The PDK used here is IHP SG13G2 with a modified .lib file: the timing, capacitance and power values were changed, while the .lef, .gds and wire RC files are unchanged. All results below are for the modified .lib, and differ from what the original PDK gives.

<file path="config.mk">
export PLATFORM = ihp-sg13g2
export DESIGN_NAME = datapath_sequencer
export DESIGN_NICKNAME = d
export VERILOG_FILES = /design/src/rtl/datapath_pkg.sv /design/src/rtl/wait_counter.sv /design/src/rtl/datapath_sequencer.sv
export SDC_FILE = /design/constraint.sdc
export NUM_CORES = 1
export LEC_CHECK = 0
export ABC_AREA = 1
export BUFFER_PORTS_ARGS = -buffer_cell sg13g2_buf_2
export CAP_MARGIN = 25
export CORE_MARGIN = 35
export CORE_UTILIZATION = 53
export CTS_CLUSTER_SIZE = 8
export DETAILED_ROUTE_END_ITERATION = 10
export GPL_TIMING_DRIVEN = 0
export LIB_FILES = /design/modified/sg13g2_stdcell_typ_1p20V_25C.lib
export PLACE_DENSITY = 0.89
export SYNTH_ARGS = -nofsm -noshare
export SYNTH_HDL_FRONTEND = slang
export SYNTH_HIERARCHICAL = 1
export SYNTH_SLANG_ARGS = --single-unit
</file>
<file path="constraint.sdc">
create_clock -name clk -period 0.9 [get_ports clk]
set_input_delay 0.09 -clock clk [delete_from_list [all_inputs] [get_ports clk]]
set_output_delay 0.09 -clock clk [all_outputs]
set_load 0.1 [all_outputs]
</file>
<file path="src/rtl/datapath_pkg.sv">
// datapath_pkg: shared op encoding, sequencer states and datapath sizes.
package datapath_pkg;
   localparam int NUM_REGS = 3;
   localparam int DATA_W = 8;
   typedef enum logic [1:0] {OP_ADD = 2'b00, OP_ADC = 2'b01, OP_MUL = 2'b10, OP_CLR = 2'b11} op_e;
   typedef enum logic [2:0] {S_IDLE, S_CLEAR, S_EXEC, S_WRITE, S_DONE} state_e;
endpackage

</file>
<file path="src/rtl/wait_counter.sv">
// wait_counter: loadable down-counter flagging its final EXEC cycle.
module wait_counter #(
   parameter int W = 2
) (
   input  logic         clk,
   input  logic         rst_n,
   input  logic         load_i,
   input  logic [W-1:0] val_i,
   input  logic         dec_i,
   output logic         last_o
);
   logic [W-1:0] cnt_q;
   always_ff @(posedge clk or negedge rst_n) begin
      if (!rst_n) cnt_q <= '0;
      else if (load_i) cnt_q <= val_i;
      else if (dec_i && cnt_q != '0) cnt_q <= cnt_q - 1'b1;
   end
   assign last_o = cnt_q == W'(1);
endmodule

</file>
<file path="src/rtl/datapath_sequencer.sv">
// datapath_sequencer: steps the register/ALU datapath through one dst <- src OP imm command.
module datapath_sequencer
   import datapath_pkg::*;
#(
   parameter int ADD_WAIT = 1,
   parameter int MUL_WAIT = 3
) (
   input  logic                clk,
   input  logic                rst_n,
   input  logic                cmd_valid_i,
   output logic                cmd_ready_o,
   input  logic [1:0]          cmd_op_i,
   input  logic [1:0]          cmd_src_i,
   input  logic [1:0]          cmd_dst_i,
   input  logic [DATA_W-1:0]   cmd_imm_i,
   input  logic                carry_out_i,
   output logic [NUM_REGS-1:0] src_oe_o,
   output logic                add_oe_o,
   output logic                mul_oe_o,
   output logic [NUM_REGS-1:0] reg_load_o,
   output logic                reg_clear_o,
   output logic [DATA_W-1:0]   imm_out_o,
   output logic                carry_in_o,
   output logic                flag_c_o,
   output logic                done_o,
   output logic                err_o
);
   localparam int MAXW = ADD_WAIT > MUL_WAIT ? ADD_WAIT : MUL_WAIT;
   localparam int CW = $clog2(MAXW + 1);
   state_e state_q, state_d;
   op_e op_q, op_d;
   logic [1:0] src_q, src_d, dst_q, dst_d;
   logic [DATA_W-1:0] imm_q, imm_d;
   logic bad_q, bad_d, flag_q, flag_d, cnt_load, cnt_last, act;
   logic [NUM_REGS-1:0] src_oe_q, reg_load_q;
   logic [DATA_W-1:0] imm_out_q;
   logic ready_q, add_oe_q, mul_oe_q, clear_q, carry_in_q, done_q, err_q;
   wait_counter #(.W(CW)) u_cnt (
      .clk    (clk),
      .rst_n  (rst_n),
      .load_i (cnt_load),
      .val_i  (op_e'(cmd_op_i) == OP_MUL ? CW'(MUL_WAIT) : CW'(ADD_WAIT)),
      .dec_i  (state_q == S_EXEC),
      .last_o (cnt_last)
   );
   always_comb begin
      state_d = state_q;
      op_d = op_q;
      src_d = src_q;
      dst_d = dst_q;
      imm_d = imm_q;
      bad_d = bad_q;
      flag_d = flag_q;
      cnt_load = 1'b0;
      case (state_q)
         S_IDLE: if (cmd_valid_i) begin
            op_d = op_e'(cmd_op_i);
            src_d = cmd_src_i;
            dst_d = cmd_dst_i;
            imm_d = cmd_imm_i;
            bad_d = op_d != OP_CLR && (cmd_src_i == 2'd3 || cmd_dst_i == 2'd3);
            state_d = op_d == OP_CLR ? S_CLEAR : bad_d ? S_DONE : S_EXEC;
            cnt_load = state_d == S_EXEC;
         end
         S_CLEAR: state_d = S_DONE;
         S_EXEC:  state_d = cnt_last ? S_WRITE : S_EXEC;
         S_WRITE: begin
            state_d = S_DONE;
            flag_d = op_q == OP_MUL ? flag_q : carry_out_i;
         end
         default: state_d = S_IDLE;
      endcase
   end
   // Outputs are registered from the next state so they line up with the state they belong to.
   assign act = state_d == S_EXEC || state_d == S_WRITE;
   always_ff @(posedge clk or negedge rst_n) begin
      if (!rst_n) begin
         state_q <= S_IDLE;
         op_q <= OP_ADD;
         src_q <= '0;
         dst_q <= '0;
         imm_q <= '0;
         bad_q <= 1'b0;
         flag_q <= 1'b0;
         ready_q <= 1'b1;
         src_oe_q <= '0;
         add_oe_q <= 1'b0;
         mul_oe_q <= 1'b0;
         reg_load_q <= '0;
         clear_q <= 1'b0;
         imm_out_q <= '0;
         carry_in_q <= 1'b0;
         done_q <= 1'b0;
         err_q <= 1'b0;
      end else begin
         state_q <= state_d;
         op_q <= op_d;
         src_q <= src_d;
         dst_q <= dst_d;
         imm_q <= imm_d;
         bad_q <= bad_d;
         flag_q <= flag_d;
         ready_q <= state_d == S_IDLE;
         src_oe_q <= act ? NUM_REGS'(1) << src_d : '0;
         add_oe_q <= act && op_d != OP_MUL;
         mul_oe_q <= act && op_d == OP_MUL;
         reg_load_q <= state_d == S_WRITE ? NUM_REGS'(1) << dst_d : '0;
         clear_q <= state_d == S_CLEAR;
         imm_out_q <= act ? imm_d : '0;
         carry_in_q <= act && op_d == OP_ADC && flag_d;
         done_q <= state_d == S_DONE;
         err_q <= state_d == S_DONE && bad_d;
      end
   end
   assign cmd_ready_o = ready_q;
   assign src_oe_o = src_oe_q;
   assign add_oe_o = add_oe_q;
   assign mul_oe_o = mul_oe_q;
   assign reg_load_o = reg_load_q;
   assign reg_clear_o = clear_q;
   assign imm_out_o = imm_out_q;
   assign carry_in_o = carry_in_q;
   assign flag_c_o = flag_q;
   assign done_o = done_q;
   assign err_o = err_q;
endmodule

</file>
<file path="ihp-sg13g2_excerpts/config.mk">
# Excerpt of ihp-sg13g2/config.mk
# The design's config.mk overrides what is set with ?=.
export DONT_USE_CELLS += \
sg13g2_lgcp_1 \
sg13g2_sighold \
sg13g2_slgcp_1 \
sg13g2_dfrbp_2
export MIN_ROUTING_LAYER    ?= Metal2
export MAX_ROUTING_LAYER    ?= Metal5
</file>
<file path="ihp-sg13g2_excerpts/tech.lef">
# Excerpt of ihp-sg13g2/lef/sg13g2_tech.lef
LAYER Metal1
  TYPE ROUTING ;
  DIRECTION HORIZONTAL ;
  PITCH 0.42 ;
  WIDTH 0.16 ;
END Metal1
LAYER Metal2
  TYPE ROUTING ;
  DIRECTION VERTICAL ;
  PITCH 0.48 ;
  WIDTH 0.20 ;
END Metal2
LAYER Metal3
  TYPE ROUTING ;
  DIRECTION HORIZONTAL ;
  PITCH 0.42 ;
  WIDTH 0.20 ;
END Metal3
LAYER Metal4
  TYPE ROUTING ;
  DIRECTION VERTICAL ;
  PITCH 0.48 ;
  WIDTH 0.20 ;
END Metal4
LAYER Metal5
  TYPE ROUTING ;
  DIRECTION HORIZONTAL ;
  PITCH 0.42 ;
  WIDTH 0.20 ;
END Metal5
# Excerpt of ihp-sg13g2/lef/sg13g2_stdcell.lef
SITE CoreSite
  CLASS CORE ;
  SIZE 0.48 BY 3.78 ;
END CoreSite
</file>
<file path="ihp-sg13g2_excerpts/setRC.tcl">
# Excerpt of ihp-sg13g2/setRC.tcl
# kohm/um and pF/um, for estimates until the routed wires are extracted.
set_layer_rc -layer Metal2 -resistance 2.53519E-03 -capacitance 1.69121E-04
set_layer_rc -layer Metal3 -resistance 1.54329E-03 -capacitance 1.82832E-04
set_layer_rc -layer Metal4 -resistance 6.31424E-04 -capacitance 1.66454E-04
set_layer_rc -layer Metal5 -resistance 6.84051E-04 -capacitance 8.57431E-05
set_wire_rc -signal -resistance 2.07259E-03 -capacitance 1.73072E-04
set_wire_rc -clock -resistance 2.48603E-03 -capacitance 1.44812E-04
</file>
<file path="ihp-sg13g2_excerpts/modified/cells.lib">
/* modified .lib (not the original values) */
/* Excerpt of the modified library that the flow read. Cells: for some kinds of gate, the type with
   the most instances after synthesis of the first run. It also covers part of the worst setup path
   after layout of the first run. Delay tables are given for some arcs of that path, cut to the rows
   and columns near its slews and loads. Further tables are examples, with their first few index
   points only. Other cells, attributes and tables are omitted. */
/* /design/modified/sg13g2_stdcell_typ_1p20V_25C.lib (modified) */
library (sg13g2_stdcell_typ_1p20V_25C) {
  delay_model : table_lookup;
  capacitive_load_unit (1,pf);
  leakage_power_unit : "1pW";
  time_unit : "1ns";
  voltage_unit : "1V";
  input_threshold_pct_fall : 50;
  input_threshold_pct_rise : 50;
  nom_voltage : 1.2;
  output_threshold_pct_fall : 50;
  output_threshold_pct_rise : 50;
  slew_lower_threshold_pct_fall : 20;
  slew_lower_threshold_pct_rise : 20;
  slew_upper_threshold_pct_fall : 80;
  slew_upper_threshold_pct_rise : 80;
  power_lut_template (POWER_7x7ds1) {
    variable_1 : input_transition_time;
    variable_2 : total_output_net_capacitance;
  }
  lu_table_template (TIMING_DELAY_7x7ds1) {
    variable_1 : input_net_transition;
    variable_2 : total_output_net_capacitance;
  }
  power_lut_template (passive_POWER_7x1ds1) {
    variable_1 : input_transition_time;
  }
  cell (sg13g2_a21oi_1) {
    area : 9.072;
    cell_leakage_power : 127.069;
    pin (Y) {
      direction : "output";
      function : "!((A1*A2)+B1)";
      timing () {
        related_pin : "A2";
        timing_sense : negative_unate;
        timing_type : combinational;
        cell_rise (TIMING_DELAY_7x7ds1) {
          index_1 ("0.0186, 0.0966, 0.174");
          index_2 ("0.001, 0.0234");
          values ( \
            "0.0401102, 0.136109", \
            "0.0606809, 0.160335", \
            "0.0730993, 0.180657" \
          );
        }
      }
      internal_power () {
        related_pin : "B1";
        rise_power (POWER_7x7ds1) {
          index_1 ("0.0186, 0.0966, 0.174");
          index_2 ("0.001, 0.0234, 0.039");
          values ( \
            "0.00205045, 0.00245955, 0.00242181", \
            "0.0019961, 0.00223201, 0.00227592", \
            "0.0021369, 0.00216202, 0.00221642" \
          );
        }
      }
    }
    pin (A1) {
      direction : "input";
      capacitance : 0.00220016;
      rise_capacitance : 0.00217972;
      fall_capacitance : 0.0022206;
    }
    pin (A2) {
      direction : "input";
      capacitance : 0.00222613;
      rise_capacitance : 0.00225995;
      fall_capacitance : 0.00219231;
    }
    pin (B1) {
      direction : "input";
      capacitance : 0.00210115;
      rise_capacitance : 0.00215262;
      fall_capacitance : 0.00204969;
    }
  }
  cell (sg13g2_and2_1) {
    area : 9.072;
    cell_leakage_power : 231.185;
    pin (X) {
      direction : "output";
      function : "(A*B)";
      timing () {
        related_pin : "A";
        timing_sense : positive_unate;
        timing_type : combinational;
        cell_rise (TIMING_DELAY_7x7ds1) {
          index_1 ("0.0186, 0.0966");
          index_2 ("0.001, 0.0234");
          values ( \
            "0.0543639, 0.110767", \
            "0.0807595, 0.137961" \
          );
        }
      }
    }
    pin (A) {
      direction : "input";
      capacitance : 0.00236458;
      rise_capacitance : 0.00236626;
      fall_capacitance : 0.00236289;
    }
    pin (B) {
      direction : "input";
      capacitance : 0.00235859;
      rise_capacitance : 0.00240823;
      fall_capacitance : 0.00230895;
    }
  }
  cell (sg13g2_buf_4) {
    area : 14.5152;
    pin (X) {
      direction : "output";
      function : "A";
      timing () {
        related_pin : "A";
        timing_sense : positive_unate;
        timing_type : combinational;
        cell_fall (TIMING_DELAY_7x7ds1) {
          index_1 ("0.0186, 0.0966");
          index_2 ("0.001, 0.0936");
          values ( \
            "0.0562001, 0.113981", \
            "0.0898606, 0.14855" \
          );
        }
      }
    }
    pin (A) {
      direction : "input";
      capacitance : 0.00355406;
      rise_capacitance : 0.00370483;
      fall_capacitance : 0.00340331;
    }
  }
  cell (sg13g2_buf_8) {
    area : 23.5872;
    cell_leakage_power : 581.86;
    pin (X) {
      direction : "output";
      function : "A";
    }
    pin (A) {
      direction : "input";
      capacitance : 0.00822315;
      rise_capacitance : 0.0083605;
      fall_capacitance : 0.00808581;
    }
  }
  cell (sg13g2_dfrbpq_1) {
    area : 48.9888;
    cell_leakage_power : 541.147;
    pin (Q) {
      direction : "output";
      function : "IQ";
    }
    pin (CLK) {
      direction : "input";
      capacitance : 0.00279738;
      rise_capacitance : 0.00299904;
      fall_capacitance : 0.0025621;
      internal_power () {
        rise_power (passive_POWER_7x1ds1) {
          index_1 ("0.0186, 0.0966, 0.174");
          values ( \
            "0.0086165, 0.00831519, 0.00833578" \
          );
        }
      }
    }
    pin (D) {
      direction : "input";
      capacitance : 0.00143382;
      rise_capacitance : 0.00142363;
      fall_capacitance : 0.00144402;
    }
    pin (RESET_B) {
      direction : "input";
      capacitance : 0.00513753;
      rise_capacitance : 0.00514756;
      fall_capacitance : 0.00512916;
    }
    ff (IQ,IQN) {
      clear : "RESET_B'";
      clocked_on : "CLK";
      next_state : "D";
    }
  }
  cell (sg13g2_dfrbpq_2) {
    area : 50.8032;
    pin (Q) {
      direction : "output";
      function : "IQ";
      timing () {
        related_pin : "CLK";
        timing_sense : non_unate;
        timing_type : rising_edge;
        cell_fall (TIMING_DELAY_7x7ds1) {
          index_1 ("0.0186, 0.0966");
          index_2 ("0.001, 0.0468");
          values ( \
            "0.185144, 0.254378", \
            "0.226854, 0.296008" \
          );
        }
      }
    }
    pin (CLK) {
      direction : "input";
      capacitance : 0.00280685;
      rise_capacitance : 0.00300886;
      fall_capacitance : 0.00257117;
    }
    pin (D) {
      direction : "input";
      capacitance : 0.00143751;
      rise_capacitance : 0.00142746;
      fall_capacitance : 0.00144757;
    }
    pin (RESET_B) {
      direction : "input";
      capacitance : 0.00518203;
      rise_capacitance : 0.00519249;
      fall_capacitance : 0.00517331;
    }
    ff (IQ,IQN) {
      clear : "RESET_B'";
      clocked_on : "CLK";
      next_state : "D";
    }
  }
  cell (sg13g2_inv_1) {
    area : 5.4432;
    cell_leakage_power : 49.7725;
    pin (Y) {
      direction : "output";
      function : "!(A)";
      timing () {
        related_pin : "A";
        timing_sense : negative_unate;
        timing_type : combinational;
        cell_rise (TIMING_DELAY_7x7ds1) {
          index_1 ("0.0186, 0.0966");
          index_2 ("0.001, 0.0234, 0.039");
          values ( \
            "0.01748, 0.0721624, 0.108916", \
            "0.0338584, 0.108272, 0.146491" \
          );
        }
      }
      internal_power () {
        related_pin : "A";
        rise_power (POWER_7x7ds1) {
          index_1 ("0.0186, 0.0966, 0.174");
          index_2 ("0.001, 0.0234");
          values ( \
            "0.00113878, 0.0014644", \
            "0.00113844, 0.00128314", \
            "0.00127605, 0.00124136" \
          );
        }
      }
    }
    pin (A) {
      direction : "input";
      capacitance : 0.00217926;
      rise_capacitance : 0.00221859;
      fall_capacitance : 0.00213994;
    }
  }
  cell (sg13g2_nand2_1) {
    area : 7.2576;
    cell_leakage_power : 69.0588;
    pin (Y) {
      direction : "output";
      function : "!(A*B)";
    }
    pin (A) {
      direction : "input";
      capacitance : 0.00216445;
      rise_capacitance : 0.00219573;
      fall_capacitance : 0.00213317;
    }
    pin (B) {
      direction : "input";
      capacitance : 0.00223359;
      rise_capacitance : 0.00232202;
      fall_capacitance : 0.00214515;
    }
  }
  cell (sg13g2_nand2_2) {
    area : 10.8864;
    pin (Y) {
      direction : "output";
      function : "!(A*B)";
      timing () {
        related_pin : "B";
        timing_sense : negative_unate;
        timing_type : combinational;
        cell_fall (TIMING_DELAY_7x7ds1) {
          index_1 ("0.0186, 0.0966");
          index_2 ("0.001, 0.0468");
          values ( \
            "0.0379, 0.150499", \
            "0.0648117, 0.192273" \
          );
        }
      }
    }
    pin (A) {
      direction : "input";
      capacitance : 0.00419372;
      rise_capacitance : 0.00426317;
      fall_capacitance : 0.00412427;
    }
    pin (B) {
      direction : "input";
      capacitance : 0.00428485;
      rise_capacitance : 0.00446423;
      fall_capacitance : 0.00410546;
    }
  }
  cell (sg13g2_nor2_1) {
    area : 7.2576;
    cell_leakage_power : 87.8989;
    pin (Y) {
      direction : "output";
      function : "!(A+B)";
    }
    pin (A) {
      direction : "input";
      capacitance : 0.00252376;
      rise_capacitance : 0.00250011;
      fall_capacitance : 0.00254742;
    }
    pin (B) {
      direction : "input";
      capacitance : 0.00242282;
      rise_capacitance : 0.002484;
      fall_capacitance : 0.00236163;
    }
  }
  cell (sg13g2_nor2_2) {
    area : 10.8864;
    pin (Y) {
      direction : "output";
      function : "!(A+B)";
      timing () {
        related_pin : "A";
        timing_sense : negative_unate;
        timing_type : combinational;
        cell_rise (TIMING_DELAY_7x7ds1) {
          index_1 ("0.0186, 0.0966, 0.174");
          index_2 ("0.001, 0.0234, 0.039");
          values ( \
            "0.0378188, 0.101955, 0.145498", \
            "0.060219, 0.131422, 0.175729", \
            "0.0716068, 0.154301, 0.201192" \
          );
        }
      }
    }
    pin (A) {
      direction : "input";
      capacitance : 0.00481676;
      rise_capacitance : 0.00477881;
      fall_capacitance : 0.0048547;
    }
    pin (B) {
      direction : "input";
      capacitance : 0.00465159;
      rise_capacitance : 0.00477343;
      fall_capacitance : 0.00452973;
    }
  }
  cell (sg13g2_nor2b_2) {
    area : 12.7008;
    pin (Y) {
      direction : "output";
      function : "!(A+!B_N)";
      timing () {
        related_pin : "B_N";
        timing_sense : positive_unate;
        timing_type : combinational;
        cell_rise (TIMING_DELAY_7x7ds1) {
          index_1 ("0.0186, 0.0966");
          index_2 ("0.001, 0.0468, 0.078");
          values ( \
            "0.075415, 0.205423, 0.291629", \
            "0.111921, 0.242042, 0.328522" \
          );
        }
      }
    }
    pin (A) {
      direction : "input";
      capacitance : 0.00470747;
      rise_capacitance : 0.00483722;
      fall_capacitance : 0.00457772;
    }
    pin (B_N) {
      direction : "input";
      capacitance : 0.00222479;
      rise_capacitance : 0.00226177;
      fall_capacitance : 0.00218781;
    }
  }
  cell (sg13g2_o21ai_1) {
    area : 9.072;
    cell_leakage_power : 107.644;
    pin (Y) {
      direction : "output";
      function : "!((A1+A2)*B1)";
      timing () {
        related_pin : "A1";
        timing_sense : negative_unate;
        timing_type : combinational;
        cell_rise (TIMING_DELAY_7x7ds1) {
          index_1 ("0.0186, 0.0966");
          index_2 ("0.001, 0.0234");
          values ( \
            "0.0494627, 0.165484", \
            "0.0705577, 0.189464" \
          );
        }
      }
    }
    pin (A1) {
      direction : "input";
      capacitance : 0.00262981;
      rise_capacitance : 0.00270206;
      fall_capacitance : 0.00255756;
    }
    pin (A2) {
      direction : "input";
      capacitance : 0.00260567;
      rise_capacitance : 0.00275148;
      fall_capacitance : 0.00245985;
    }
    pin (B1) {
      direction : "input";
      capacitance : 0.00250351;
      rise_capacitance : 0.0025737;
      fall_capacitance : 0.00243332;
    }
  }
  cell (sg13g2_tiehi) {
    area : 7.2576;
    cell_leakage_power : 58.0661;
    pin (L_HI) {
      direction : "output";
      function : "1";
    }
  }
}
</file>
The following results are with the modified .lib, not the original.
# The excerpt's cells in the synthesized netlist of the first run
# synth_cell_usage
cell,count,area_um2
dfrbpq_1,41,2008.5
inv_1,28,152.4
a21oi_1,18,163.3
nor2_1,17,123.4
nor2b_2,9,114.3
nand2_1,8,58.1
nor2_2,4,43.5
buf_8,2,47.2
and2_1,2,18.1
o21ai_1,2,18.1
buf_4,1,14.5
nand2_2,1,10.9
tiehi,1,7.3
types not in the excerpt (8),26,272.1
all cells,160,3051.8

# Cell delays on the worst setup path of the routed design of the first run
# Loads are pin plus wire capacitance. Wire resistance can move a delay away from a plain table lookup.
# layout_path_start
kind,reg2reg
launch_clk_at_ns,0.1965
# layout_arcs
cell,pins,edges,wire_delay_in_ns,in_slew_ns,fanout,load_cap_pF,cell_delay_ns,t_out_ns
dfrbpq_2,CLK to Q,rise to fall,0.0000,0.0400,2,0.0134,0.2152,0.4117
nor2_2,A to Y,fall to rise,0.0002,0.0374,3,0.0115,0.0742,0.4860
nand2_2,B to Y,rise to fall,0.0000,0.0614,3,0.0231,0.1109,0.5969
buf_4,A to X,fall to fall,0.0002,0.0960,3,0.0155,0.0988,0.6959
buf_4,A to X,fall to fall,0.0001,0.0259,8,0.0355,0.0806,0.7766
a21oi_1,A2 to Y,fall to rise,0.0006,0.0365,2,0.0075,0.0728,0.8500
nor2b_2,B_N to Y,rise to rise,0.0001,0.0629,1,0.0024,0.1001,0.9501
# layout_capture
t_arrival_ns,0.9501
required_ns,0.9712
path_slack_ns,0.0211

The following results are with the modified .lib, not the original.
==> results.py, run 1 <==
metrics = {
    "outcome": {
        "status": "finished, final reports clean",
    },
    "clocking": {
        "path_clk_slew_ns": 0.04,
        "clock_sinks": 41,
        "clk_latency_ns": 0.20,
        "numCtsBuffers": 9,
        "ctsHoldBuffers": 0,
        "cts_tree": "done",
        "cts_max_level": 3,
        "clockBufferDepth": 2,
        "ctsRootBufferMaster": "buf_4",
    },
    "worst_setup_path": {
        "cpPeakStageDelay_ns": 0.22,
        "path_cells": "nor2_2 -> nand2_2 -> buf_4 -> buf_4 -> a21oi_1 -> nor2b_2",
        "worstPathArrival_ns": 0.95,
        "cpMostUsedCell": "buf_4",
        "path_buf_inv": 2,
        "endpoint_kind": "register",
        "crit_required_ns": 0.97,
        "cp_slowest_cell": "dfrbpq_2",
        "setup.worst_path.class": "register to register",
        "start_kind": "register",
        "cpLargestDelayFamily": "simple AND/OR/NAND/NOR gates",
        "critPathMaxFanout": 8,
    },
    "floorplanning": {
        "fp.dieW_um": 145.9,
        "dieHeight_um": 145.9,
        "fp-row-count": 19,
        "die_area_um2": 21280,
        "start_util": 0.5603,
        "io-pin-count": 40,
        "well_tap_count": 0,
        "coreArea_um2": 5447,
    },
    "detailed_routing": {
        "dr.first_iter.drc_count": 63,
        "ant_nets": 0,
        "dr_total_vias": 1222,
        "drc": 0,
        "dr.pass1.iters": 4,
        "dr_wl_metal4_um": 129,
        "routed_wl_um": 5917,
        "via_per_inst": 5.222,
        "wl_per_cell_um": 25.29,
        "wl_metal2_um": 3280,
        "wl_metal3_um": 2507,
    },
    "layout": {
        "drive_gt1_frac": 0.4658,
        "nNetsFinal": 247,
        "antenna_cells": 0,
        "area_growth_pct": 29.49,
    },
    "timing": {
        "tns_ns": 0,
        "slew_viol_final": 0,
        "timing.final.ws_setup_ns": 0.02112,
        "drv_fanout": 0,
        "clock_skew_ns": 0.003322,
        "slew-limit-headroom": 0.9162,
        "finalHoldViolCount": 0,
        "whs_ns": 0.05423,
        "clock.fmax_mhz": 1138,
        "setup_viol": 0,
        "rsz0062_at_grt": "yes",
        "min_period_ns": 0.8789,
        "min_period_over_period": 0.9765,
        "tightestPinTransition_ns": 0.2101,
    },
    "placement": {
        "dpl_worst_slack_ns": -0.1478,
        "port_buffers": 39,
        "gp_congestion": 0.5173,
        "dpl.hpwl_um": 4427,
    },
    "power": {
        "leakage_nw": 123.6,
        "power_mw": 6.170,
        "ir_drop_mv": 15.76,
        "power_density_nw_per_um2": 1561,
    },
    "global_routing": {
        "grt_max_degree": 9,
        "grt-ovfl-total": 0,
        "track_usage": 0.03798,
        "grt_first_pass_wirelength_um": 8740,
        "grt_antenna_before_repair": 0,
        "grt_pass1_vias": 1263,
    },
    "yosys": {
        "yosysMostFrequentCell": "dfrbpq_1",
        "yosys.area.top_type_share": 0.6582,
        "yosysSeqAreaShare": 0.6582,
        "syn_area_per_cell_um2": 19.07,
        "synth_common_cells": "41 x dfrbpq_1, 28 x inv_1, 18 x a21oi_1",
        "synth_cell_types": 21,
        "ys_warn_count": 4,
        "synth_largest_area_cell": "dfrbpq_1",
        "synth_area_leaders": "dfrbpq_1 66%, a21oi_1 5.4%, inv_1 5.0%, nor2_1 4.0%, nor2b_2 3.7%",
        "synth_cells": 160,
        "synth_seq_cells": 41,
        "ys.flop_type": "dfrbpq_1",
        "synth_area_um2": 3052,
        "syn_nets": 178,
    },
    "worst_hold_path": {
        "hp-class": "primary input to register",
    },
    "run": {
        "maxCapViolCount": 0,
    },
}
==> timing repair <==
item / CTS / global route
setup endpoints to repair: 17 / 22
gates resized for setup: 9 / 20
pin swaps: 3 / 5
setup buffers: 7 / 2
cloned: 0 / 0
==> where the power goes <==
part | total [mW] | internal [mW] | switching [mW]
Clock | 0.772 | 0.361 | 0.411
Combinational | 2.63 | 0.831 | 1.80
Sequential | 2.77 | 2.65 | 0.124
Total | 6.17 | 3.84 | 2.33
==> final cells by class <==
cell class | instances | area (um^2)
Tie cell | 1 | 7.258
Buffer | 3 | 61.69
Clock buffer | 16 | 194.1
Inverter | 32 | 188.7
Multi-Input combinational cell | 83 | 860.0
Sequential cell | 41 | 2012
Timing Repair Buffer | 58 | 627.8
Fill cell | 236 | 1495
==> worst min-delay path, stage by stage <==
cell	delay, ns
buf_2	0.05
nor2_1	0.05
a21oi_1	0.03
==> worst paths after layout <==
check | startpoint | end | slack (ns) | cells past startpoint
setup / recovery | state_q[1] | imm_out_o[0] | 0.02 | 6
hold / removal | cmd_imm_i[1] | imm_q[1] | 0.05 | 3
setup reg to reg | state_q[1] | imm_out_o[0] | 0.02 | 6
hold reg to reg | imm_q[5] | imm_q[5] | 0.29 | 2
max in group asynchronous | rst_n | carry_in_o | 0.44 | 3
min in group asynchronous | rst_n | reg_clear_o | 0.35 | 3
==> state kept, by name, summed over array words and instances (netlist names) <==
register	flops
imm_out_o	8
imm_q	8
bad_q	1
u_cnt/cnt_q	2
dst_q	2
src_q	2
flag_c_o	1
reg_load_o	3
add_oe_o	1
src_oe_o	3
mul_oe_o	1
done_o	1
reg_clear_o	1
cmd_ready_o	1
op_q	2
carry_in_o	1
err_o	1
state_q	2
==> metrics by stage <==
stage,utilization,instance area (um^2),instances
floorplan,-,3065,160
global placement,0.6276,3418,199
detailed placement,0.6409,3491,209
CTS,0.6962,3792,232
global route,0.7255,3952,234
finish,0.7255,3952,234
==> metal layers <==
metal,vias to the layer above,global-route usage,share of wire
Metal5,-,0,0
Metal4,0,0,0.022
Metal3,26,0.06195,0.42
Metal2,528,0.09309,0.55
Metal1,668,-,-
==> cells in the final DEF, fill, tap and decap left out <==
cell type   n
a21oi_1    18
a21oi_2     6
a22oi_1     1
and2_1      1
and2_2      1
buf_1      11
buf_16      2
buf_2      48
buf_4      11
buf_8       5
dfrbpq_1   39
dfrbpq_2    2
inv_1      26
inv_2       5
inv_4       1
nand2_1     5
nand2_2     4
nand2b_2    1
nand3_1     2
nor2_1     14
nor2_2      7
nor2b_1     5
nor2b_2    10
nor3_2      6
o21ai_1     2
tiehi       1
==> logic make-up after synthesis <==
family	share of synthesized area
AO/OA/AOI/OAI	0.09155
buffers and inverters	0.08086
flip-flops	0.6582
other	0.002378
AND/OR/NAND/NOR	0.1671
(Power assumes the default switching activity.)
==> run 2: changes to the inputs <==
--- a/config.mk
+++ b/config.mk
@@ -9,12 +9,12 @@
 export BUFFER_PORTS_ARGS = -buffer_cell sg13g2_buf_2
 export CAP_MARGIN = 25
 export CORE_MARGIN = 35
-export CORE_UTILIZATION = 53
+export CORE_UTILIZATION = 57
 export CTS_CLUSTER_SIZE = 8
 export DETAILED_ROUTE_END_ITERATION = 10
 export GPL_TIMING_DRIVEN = 0
 export LIB_FILES = /design/modified/sg13g2_stdcell_typ_1p20V_25C.lib
-export PLACE_DENSITY = 0.89
+export PLACE_DENSITY = 0.94
 export SYNTH_ARGS = -nofsm -noshare
 export SYNTH_HDL_FRONTEND = slang
 export SYNTH_HIERARCHICAL = 1
==> constraint.sdc (replaced) <==
create_clock -name clk -period 1.1 [get_ports clk]
set_input_delay 0.11 -clock clk [delete_from_list [all_inputs] [get_ports clk]]
set_output_delay 0.11 -clock clk [all_outputs]
set_load 0.1 [all_outputs]
The following results are with the modified .lib, not the original.
==> run 2 against run 1 <==
Net effect:
- largest cell class unchanged
- worst hold slack improved by 0.026 ns
- clock power decreased by 18%
- highest routed layer unchanged
- largest power group unchanged
- power shrank 23%
- sequential share of layout area grew 3.8 points
- worst setup slack better by 0.044 ns
- cell count fell by 3.8%
- critical endpoint is now carry_in_o
==> results.py, run 2 (synthesis results as in run 1) <==
metrics = {
    "layout": {
        "antenna_cells": 0,
        "instances_no_fill": 225,
        "layout_commonest_cell": "buf_2",
        "fin_area_um2": 3676,
        "final_cell_mix": "47 x buf_2, 40 x dfrbpq_1, 28 x inv_1, 18 x a21oi_1, 17 x nor2_1",
        "nNetsFinal": 238,
        "drive_gt1_frac": 0.3778,
        "final_util": 0.7405,
        "area_growth_pct": 20.45,
    },
    "floorplanning": {
        "dieHeight_um": 143.2,
        "well_tap_count": 0,
        "die_area_um2": 20500,
        "io-pin-count": 40,
        "start_util": 0.6148,
        "fp-row-count": 18,
        "coreArea_um2": 4964,
        "fp.dieW_um": 143.2,
    },
    "power": {
        "power_density_nw_per_um2": 1291,
        "leakage_nw": 106.3,
        "ir_drop_mv": 8.178,
        "power_mw": 4.747,
    },
    "worst_setup_path": {
        "critPathMaxFanout": 8,
        "cpPeakStageDelay_ns": 0.22,
        "path_buf_inv": 2,
        "endpoint_kind": "register",
        "cpLargestDelayFamily": "simple AND/OR/NAND/NOR gates",
        "cp_slowest_cell": "dfrbpq_2",
        "regToRegSetupSlack_ns": 0.07,
        "crit_required_ns": 1.15,
        "path_cells": "nor2_2 -> nand2_2 -> buf_8 -> buf_1 -> nor2b_1 -> o21ai_1 -> nor3_1",
        "setup.worst_path.class": "register to register",
        "r2r-start": "done_o",
        "start_kind": "register",
        "worstPathArrival_ns": 1.09,
        "regToRegEndpoint": "carry_in_o",
        "ff2ff_path_depth": 7,
    },
    "clocking": {
        "cts_max_level": 3,
        "clock_sinks": 41,
        "post_cts_resized": 0,
        "cts_tree": "done",
        "clk_latency_ns": 0.19,
        "path_clk_slew_ns": 0.04,
        "numCtsBuffers": 9,
        "post-cts-setup-buffer-count": 0,
        "ctsRootBufferMaster": "buf_4",
        "ctsHoldBuffers": 0,
        "clockBufferDepth": 2,
    },
    "timing": {
        "finalHoldViolCount": 0,
        "tightestPinTransition_ns": 0.2042,
        "min_period_over_period": 0.9408,
        "slew-limit-headroom": 0.9186,
        "timing.final.ws_setup_ns": 0.06512,
        "tns_ns": 0,
        "clock.fmax_mhz": 966.3,
        "whs_ns": 0.08021,
        "setup_viol": 0,
        "slew_viol_final": 0,
        "rsz0062_at_grt": "no",
        "drv_fanout": 0,
        "min_period_ns": 1.035,
        "clock_skew_ns": 0.003547,
    },
    "global_routing": {
        "grt_pass1_vias": 1222,
        "grt-ovfl-total": 0,
        "grt_max_degree": 9,
        "grt_antenna_before_repair": 0,
        "grt_first_pass_wirelength_um": 8359,
        "track_usage": 0.03845,
    },
    "placement": {
        "gp_congestion": 0.5224,
        "placed_area_um2": 3480,
        "dpl_worst_slack_ns": 0.04487,
        "dpl.hpwl_um": 4663,
        "placedCellCount": 209,
        "port_buffers": 39,
    },
    "detailed_routing": {
        "drc": 0,
        "dr.pass1.iters": 2,
        "dr_wl_metal4_um": 13,
        "dr_total_vias": 1146,
        "wl_metal3_um": 2451,
        "routed_wl_um": 5752,
        "dr.first_iter.drc_count": 37,
        "wl_metal2_um": 3287,
        "wl_per_cell_um": 25.56,
        "ant_nets": 0,
        "via_per_inst": 5.093,
    },
    "worst_hold_path": {
        "hp-class": "primary input to register",
        "min_delay_path_depth": 3,
        "hold_path_end": "src_q[0]",
        "min-delay-start": "cmd_src_i[0]",
    },
    "run": {
        "maxCapViolCount": 0,
    },
    "outcome": {
        "status": "finished, final reports clean",
    },
}
## run 2: area by class of cell
| cell class | instances | area, um^2 |
|---|---|---|
| sequential | 41 | 2010 |
| fill | 217 | 1288 |
| multi-input combinational | 83 | 789.3 |
| timing repair buffer | 49 | 428.2 |
| clock buffer | 16 | 194.1 |
| inverter | 32 | 185.1 |
| buffer | 3 | 61.69 |
| tie | 1 | 7.258 |
## run 2: metal layers
metal,track usage,part of all wire,vias up
Metal4,0,0.0023,0
Metal1,-,-,647
Metal3,0.06207,0.43,6
Metal2,0.09512,0.57,493
Metal5,0,0,-
## run 2: worst max path at each step
stage                start            to  cells after the start
floorplan           done_o      mul_oe_o                      7
global placement    done_o  imm_out_o[4]                      6
detailed placement  done_o  imm_out_o[5]                      7
CTS                 done_o  imm_out_o[5]                      7
global route        done_o  imm_out_o[6]                      7
finish              done_o    carry_in_o                      7
## run 2: worst reg2reg max path: stages (launching register included)
cell	delay [ns]
dfrbpq_2	0.22
nor2_2	0.09
nand2_2	0.11
buf_8	0.09
buf_1	0.12
nor2b_1	0.12
o21ai_1	0.07
nor3_1	0.07
## run 2: power by group
part | internal [mW] | total [mW] | switching, mW
clock network | 0.295 | 0.631 | 0.335
logic | 0.477 | 1.85 | 1.37
registers | 2.16 | 2.27 | 0.102
==> run 3: changes to the inputs <==
--- a/config.mk
+++ b/config.mk
@@ -5,16 +5,15 @@
 export SDC_FILE = /design/constraint.sdc
 export NUM_CORES = 1
 export LEC_CHECK = 0
-export ABC_AREA = 1
 export BUFFER_PORTS_ARGS = -buffer_cell sg13g2_buf_2
 export CAP_MARGIN = 25
 export CORE_MARGIN = 35
-export CORE_UTILIZATION = 57
+export CORE_UTILIZATION = 56
 export CTS_CLUSTER_SIZE = 8
 export DETAILED_ROUTE_END_ITERATION = 10
 export GPL_TIMING_DRIVEN = 0
 export LIB_FILES = /design/modified/sg13g2_stdcell_typ_1p20V_25C.lib
-export PLACE_DENSITY = 0.94
+export PLACE_DENSITY = 0.93
 export SYNTH_ARGS = -nofsm -noshare
 export SYNTH_HDL_FRONTEND = slang
 export SYNTH_HIERARCHICAL = 1
The following results are with the modified .lib, not the original.
==> run 3 against run 2 <==
Net effect:
- critical path depth rose by 1
- sequential power rose by 5%
- combinational power rose by 18%
- power rose by 9.4%
- core utilization rose by 0.20 points
- flip-flop and latch count did not move
- cell area fell by 0.39%
- non-clock buffer count rose by 8
- synthesized cell count fell by 25%
- largest power group unchanged
==> results.py, run 3 <==
metrics = {
    "timing": {
        "tns_ns": 0,
        "slew_viol_final": 0,
        "min_period_ns": 1.081,
        "tightestPinTransition_ns": 0.2107,
        "clock_skew_ns": 0.005588,
        "min_period_over_period": 0.9831,
        "drv_fanout": 0,
        "setup_viol": 0,
        "slew-limit-headroom": 0.9160,
        "finalHoldViolCount": 0,
        "clock.fmax_mhz": 924.7,
    },
    "detailed_routing": {
        "wl_per_cell_um": 31.79,
        "dr_wl_metal4_um": 272,
        "wl_metal2_um": 3526,
        "routed_wl_um": 6136,
        "dr.pass1.iters": 4,
        "wl_metal3_um": 2336,
        "dr_total_vias": 1189,
        "dr.first_iter.drc_count": 79,
        "via_per_inst": 6.161,
        "ant_nets": 0,
        "drc": 0,
    },
    "placement": {
        "dpl.hpwl_um": 4590,
        "gp_congestion": 0.5075,
        "placed_area_um2": 3378,
        "port_buffers": 39,
    },
    "worst_setup_path": {
        "cpMostUsedCell": "buf_8",
        "critPathMaxFanout": 8,
        "endpoint_kind": "register",
        "setup.worst_path.class": "register to register",
        "crit_path_start": "state_q[0]",
        "cpPeakStageDelay_ns": 0.22,
        "path_cells": "nor2_2 -> nand2_2 -> buf_8 -> buf_8 -> buf_16 -> buf_4 -> mux2_1 -> and2_1",
        "r2r-start": "state_q[0]",
        "worstPathArrival_ns": 1.15,
        "cp_slowest_cell": "dfrbpq_2",
        "crit_required_ns": 1.17,
        "start_kind": "register",
    },
    "clocking": {
        "numCtsBuffers": 9,
        "clock_sinks": 41,
        "path_clk_slew_ns": 0.04,
        "cts_max_level": 3,
        "clk_latency_ns": 0.20,
        "cts_tree": "done",
        "ctsRootBufferMaster": "buf_4",
        "clockBufferDepth": 2,
    },
    "layout": {
        "drive_gt1_frac": 0.3782,
        "final_cell_mix": "48 x buf_2, 38 x dfrbpq_1, 15 x mux2_1, 14 x buf_1",
        "antenna_cells": 0,
        "nNetsFinal": 206,
        "final_util": 0.7425,
        "layout_commonest_cell": "buf_2",
        "area_growth_pct": 24.11,
        "fill_cells": 196,
        "fin_area_um2": 3661,
    },
    "yosys": {
        "synth_area_leaders": "dfrbpq_1 68%, mux2_1 9.2%, and2_1 2.8%, inv_1 1.8%, buf_8 1.6%",
        "synth_common_cells": "41 x dfrbpq_1, 15 x mux2_1, 10 x inv_1",
        "synth_cells": 120,
        "syn_nets": 138,
        "ys_warn_count": 4,
        "yosysMostFrequentCell": "dfrbpq_1",
        "syn_area_per_cell_um2": 24.59,
        "synth_largest_area_cell": "dfrbpq_1",
        "yosys.area.top_type_share": 0.6808,
        "synth_seq_cells": 41,
        "yosysSeqAreaShare": 0.6808,
        "synth_cell_types": 28,
        "synth_area_um2": 2950,
        "ys.flop_type": "dfrbpq_1",
    },
    "global_routing": {
        "grt_pass1_vias": 1175,
        "grt_antenna_before_repair": 0,
        "grt_max_degree": 9,
        "grt-ovfl-total": 0,
        "track_usage": 0.04082,
        "grt_first_pass_wirelength_um": 8640,
    },
    "floorplanning": {
        "die_area_um2": 20330,
        "fp-row-count": 18,
        "coreArea_um2": 4932,
        "dieHeight_um": 142.6,
        "start_util": 0.5982,
        "io-pin-count": 40,
        "well_tap_count": 0,
        "fp.dieW_um": 142.6,
    },
    "power": {
        "power_mw": 5.196,
        "ir_drop_mv": 6.324,
        "leakage_nw": 108.7,
        "power_density_nw_per_um2": 1419,
    },
    "worst_hold_path": {
        "min-delay-start": "cmd_valid_i",
        "hp-class": "primary input to register",
    },
    "outcome": {
        "status": "finished, final reports clean",
    },
    "run": {
        "maxCapViolCount": 0,
    },
}
[run 3: cell types whose count changed after synthesis, sizes merged, moves of 8 or more]
cell | previous run | this run
a21oi | 24 | 1
and2 | 2 | 10
inv | 32 | 11
mux2 | 0 | 16
nor2 | 21 | 7
nor2b | 15 | 5
[run 3: layout make-up]
type                    instances  area [um^2]  share of cell area
plain buffers                   3        92.53             0.02527
multi-input cells              64        776.6              0.2121
tie cells                       1        7.258            0.001982
clock buffers                  16        194.1             0.05302
flip-flops and latches         41         2014              0.5500
inverters                      11        65.32             0.01784
repair buffers                 57        511.7              0.1397
[run 3: power breakdown]
group	total, mW	switching, mW	internal (mW)
Sequential	2.39	0.138	2.25
Clock	0.625	0.330	0.295
Combinational	2.18	1.57	0.617
Total	5.20	2.03	3.16
[run 3: cell families after synthesis]
logic type | count (synthesis) | share of synthesized area
compound gates | 9 | 0.03442
buf+inv | 14 | 0.05351
flops | 41 | 0.6808
mux | 16 | 0.09902
other cells | 1 | 0.002460
simple gates | 39 | 0.1298
[run 3: through the flow]
step | hold slack (ns) | cells | setup slack, ns
global route | 0.09688 | 193 | -0.03260
detailed placement | 0.2848 | 169 | -0.2309
finish | 0.1063 | 193 | 0.01860
global placement | 0.2761 | 159 | 0.1844
floorplan | 0.2177 | 120 | 0.09467
CTS | 0.1009 | 187 | 0.01039
[run 3: what timing repair did]
item	in CTS	in global routing
gates resized for setup	5	3
endpoints found under the hold margin	0	0
pin swaps	2	3
setup endpoints to repair	22	11
setup buffers	2	6
hold buffers	0	0
[run 3: final timing paths]
path | endpoint | slack [ns] | depth (start not counted)
max | imm_out_o[6] | 0.02 | 8
min in group asynchronous | imm_q[5] | 0.24 | 2
min | cmd_ready_o | 0.11 | 3
min reg2reg | err_o | 0.30 | 1
max in group asynchronous | flag_c_o | 0.59 | 3
max reg2reg | imm_out_o[6] | 0.02 | 8
[run 3: metal layers]
layer | up-vias | GRT usage
Metal1 | 575 | -
Metal2 | 572 | 0.1133
Metal3 | 40 | 0.05347
Metal4 | 2 | 0.003576
Metal5 | - | 0
[run 3: critical path: cells and delay by family, from the launching register on]
| kind | cells | cell delay (ns) |
|---|---|---|
| simple gates | 3 | 0.26 |
| mux | 1 | 0.15 |
| buf+inv | 4 | 0.31 |
| flops | 1 | 0.22 |
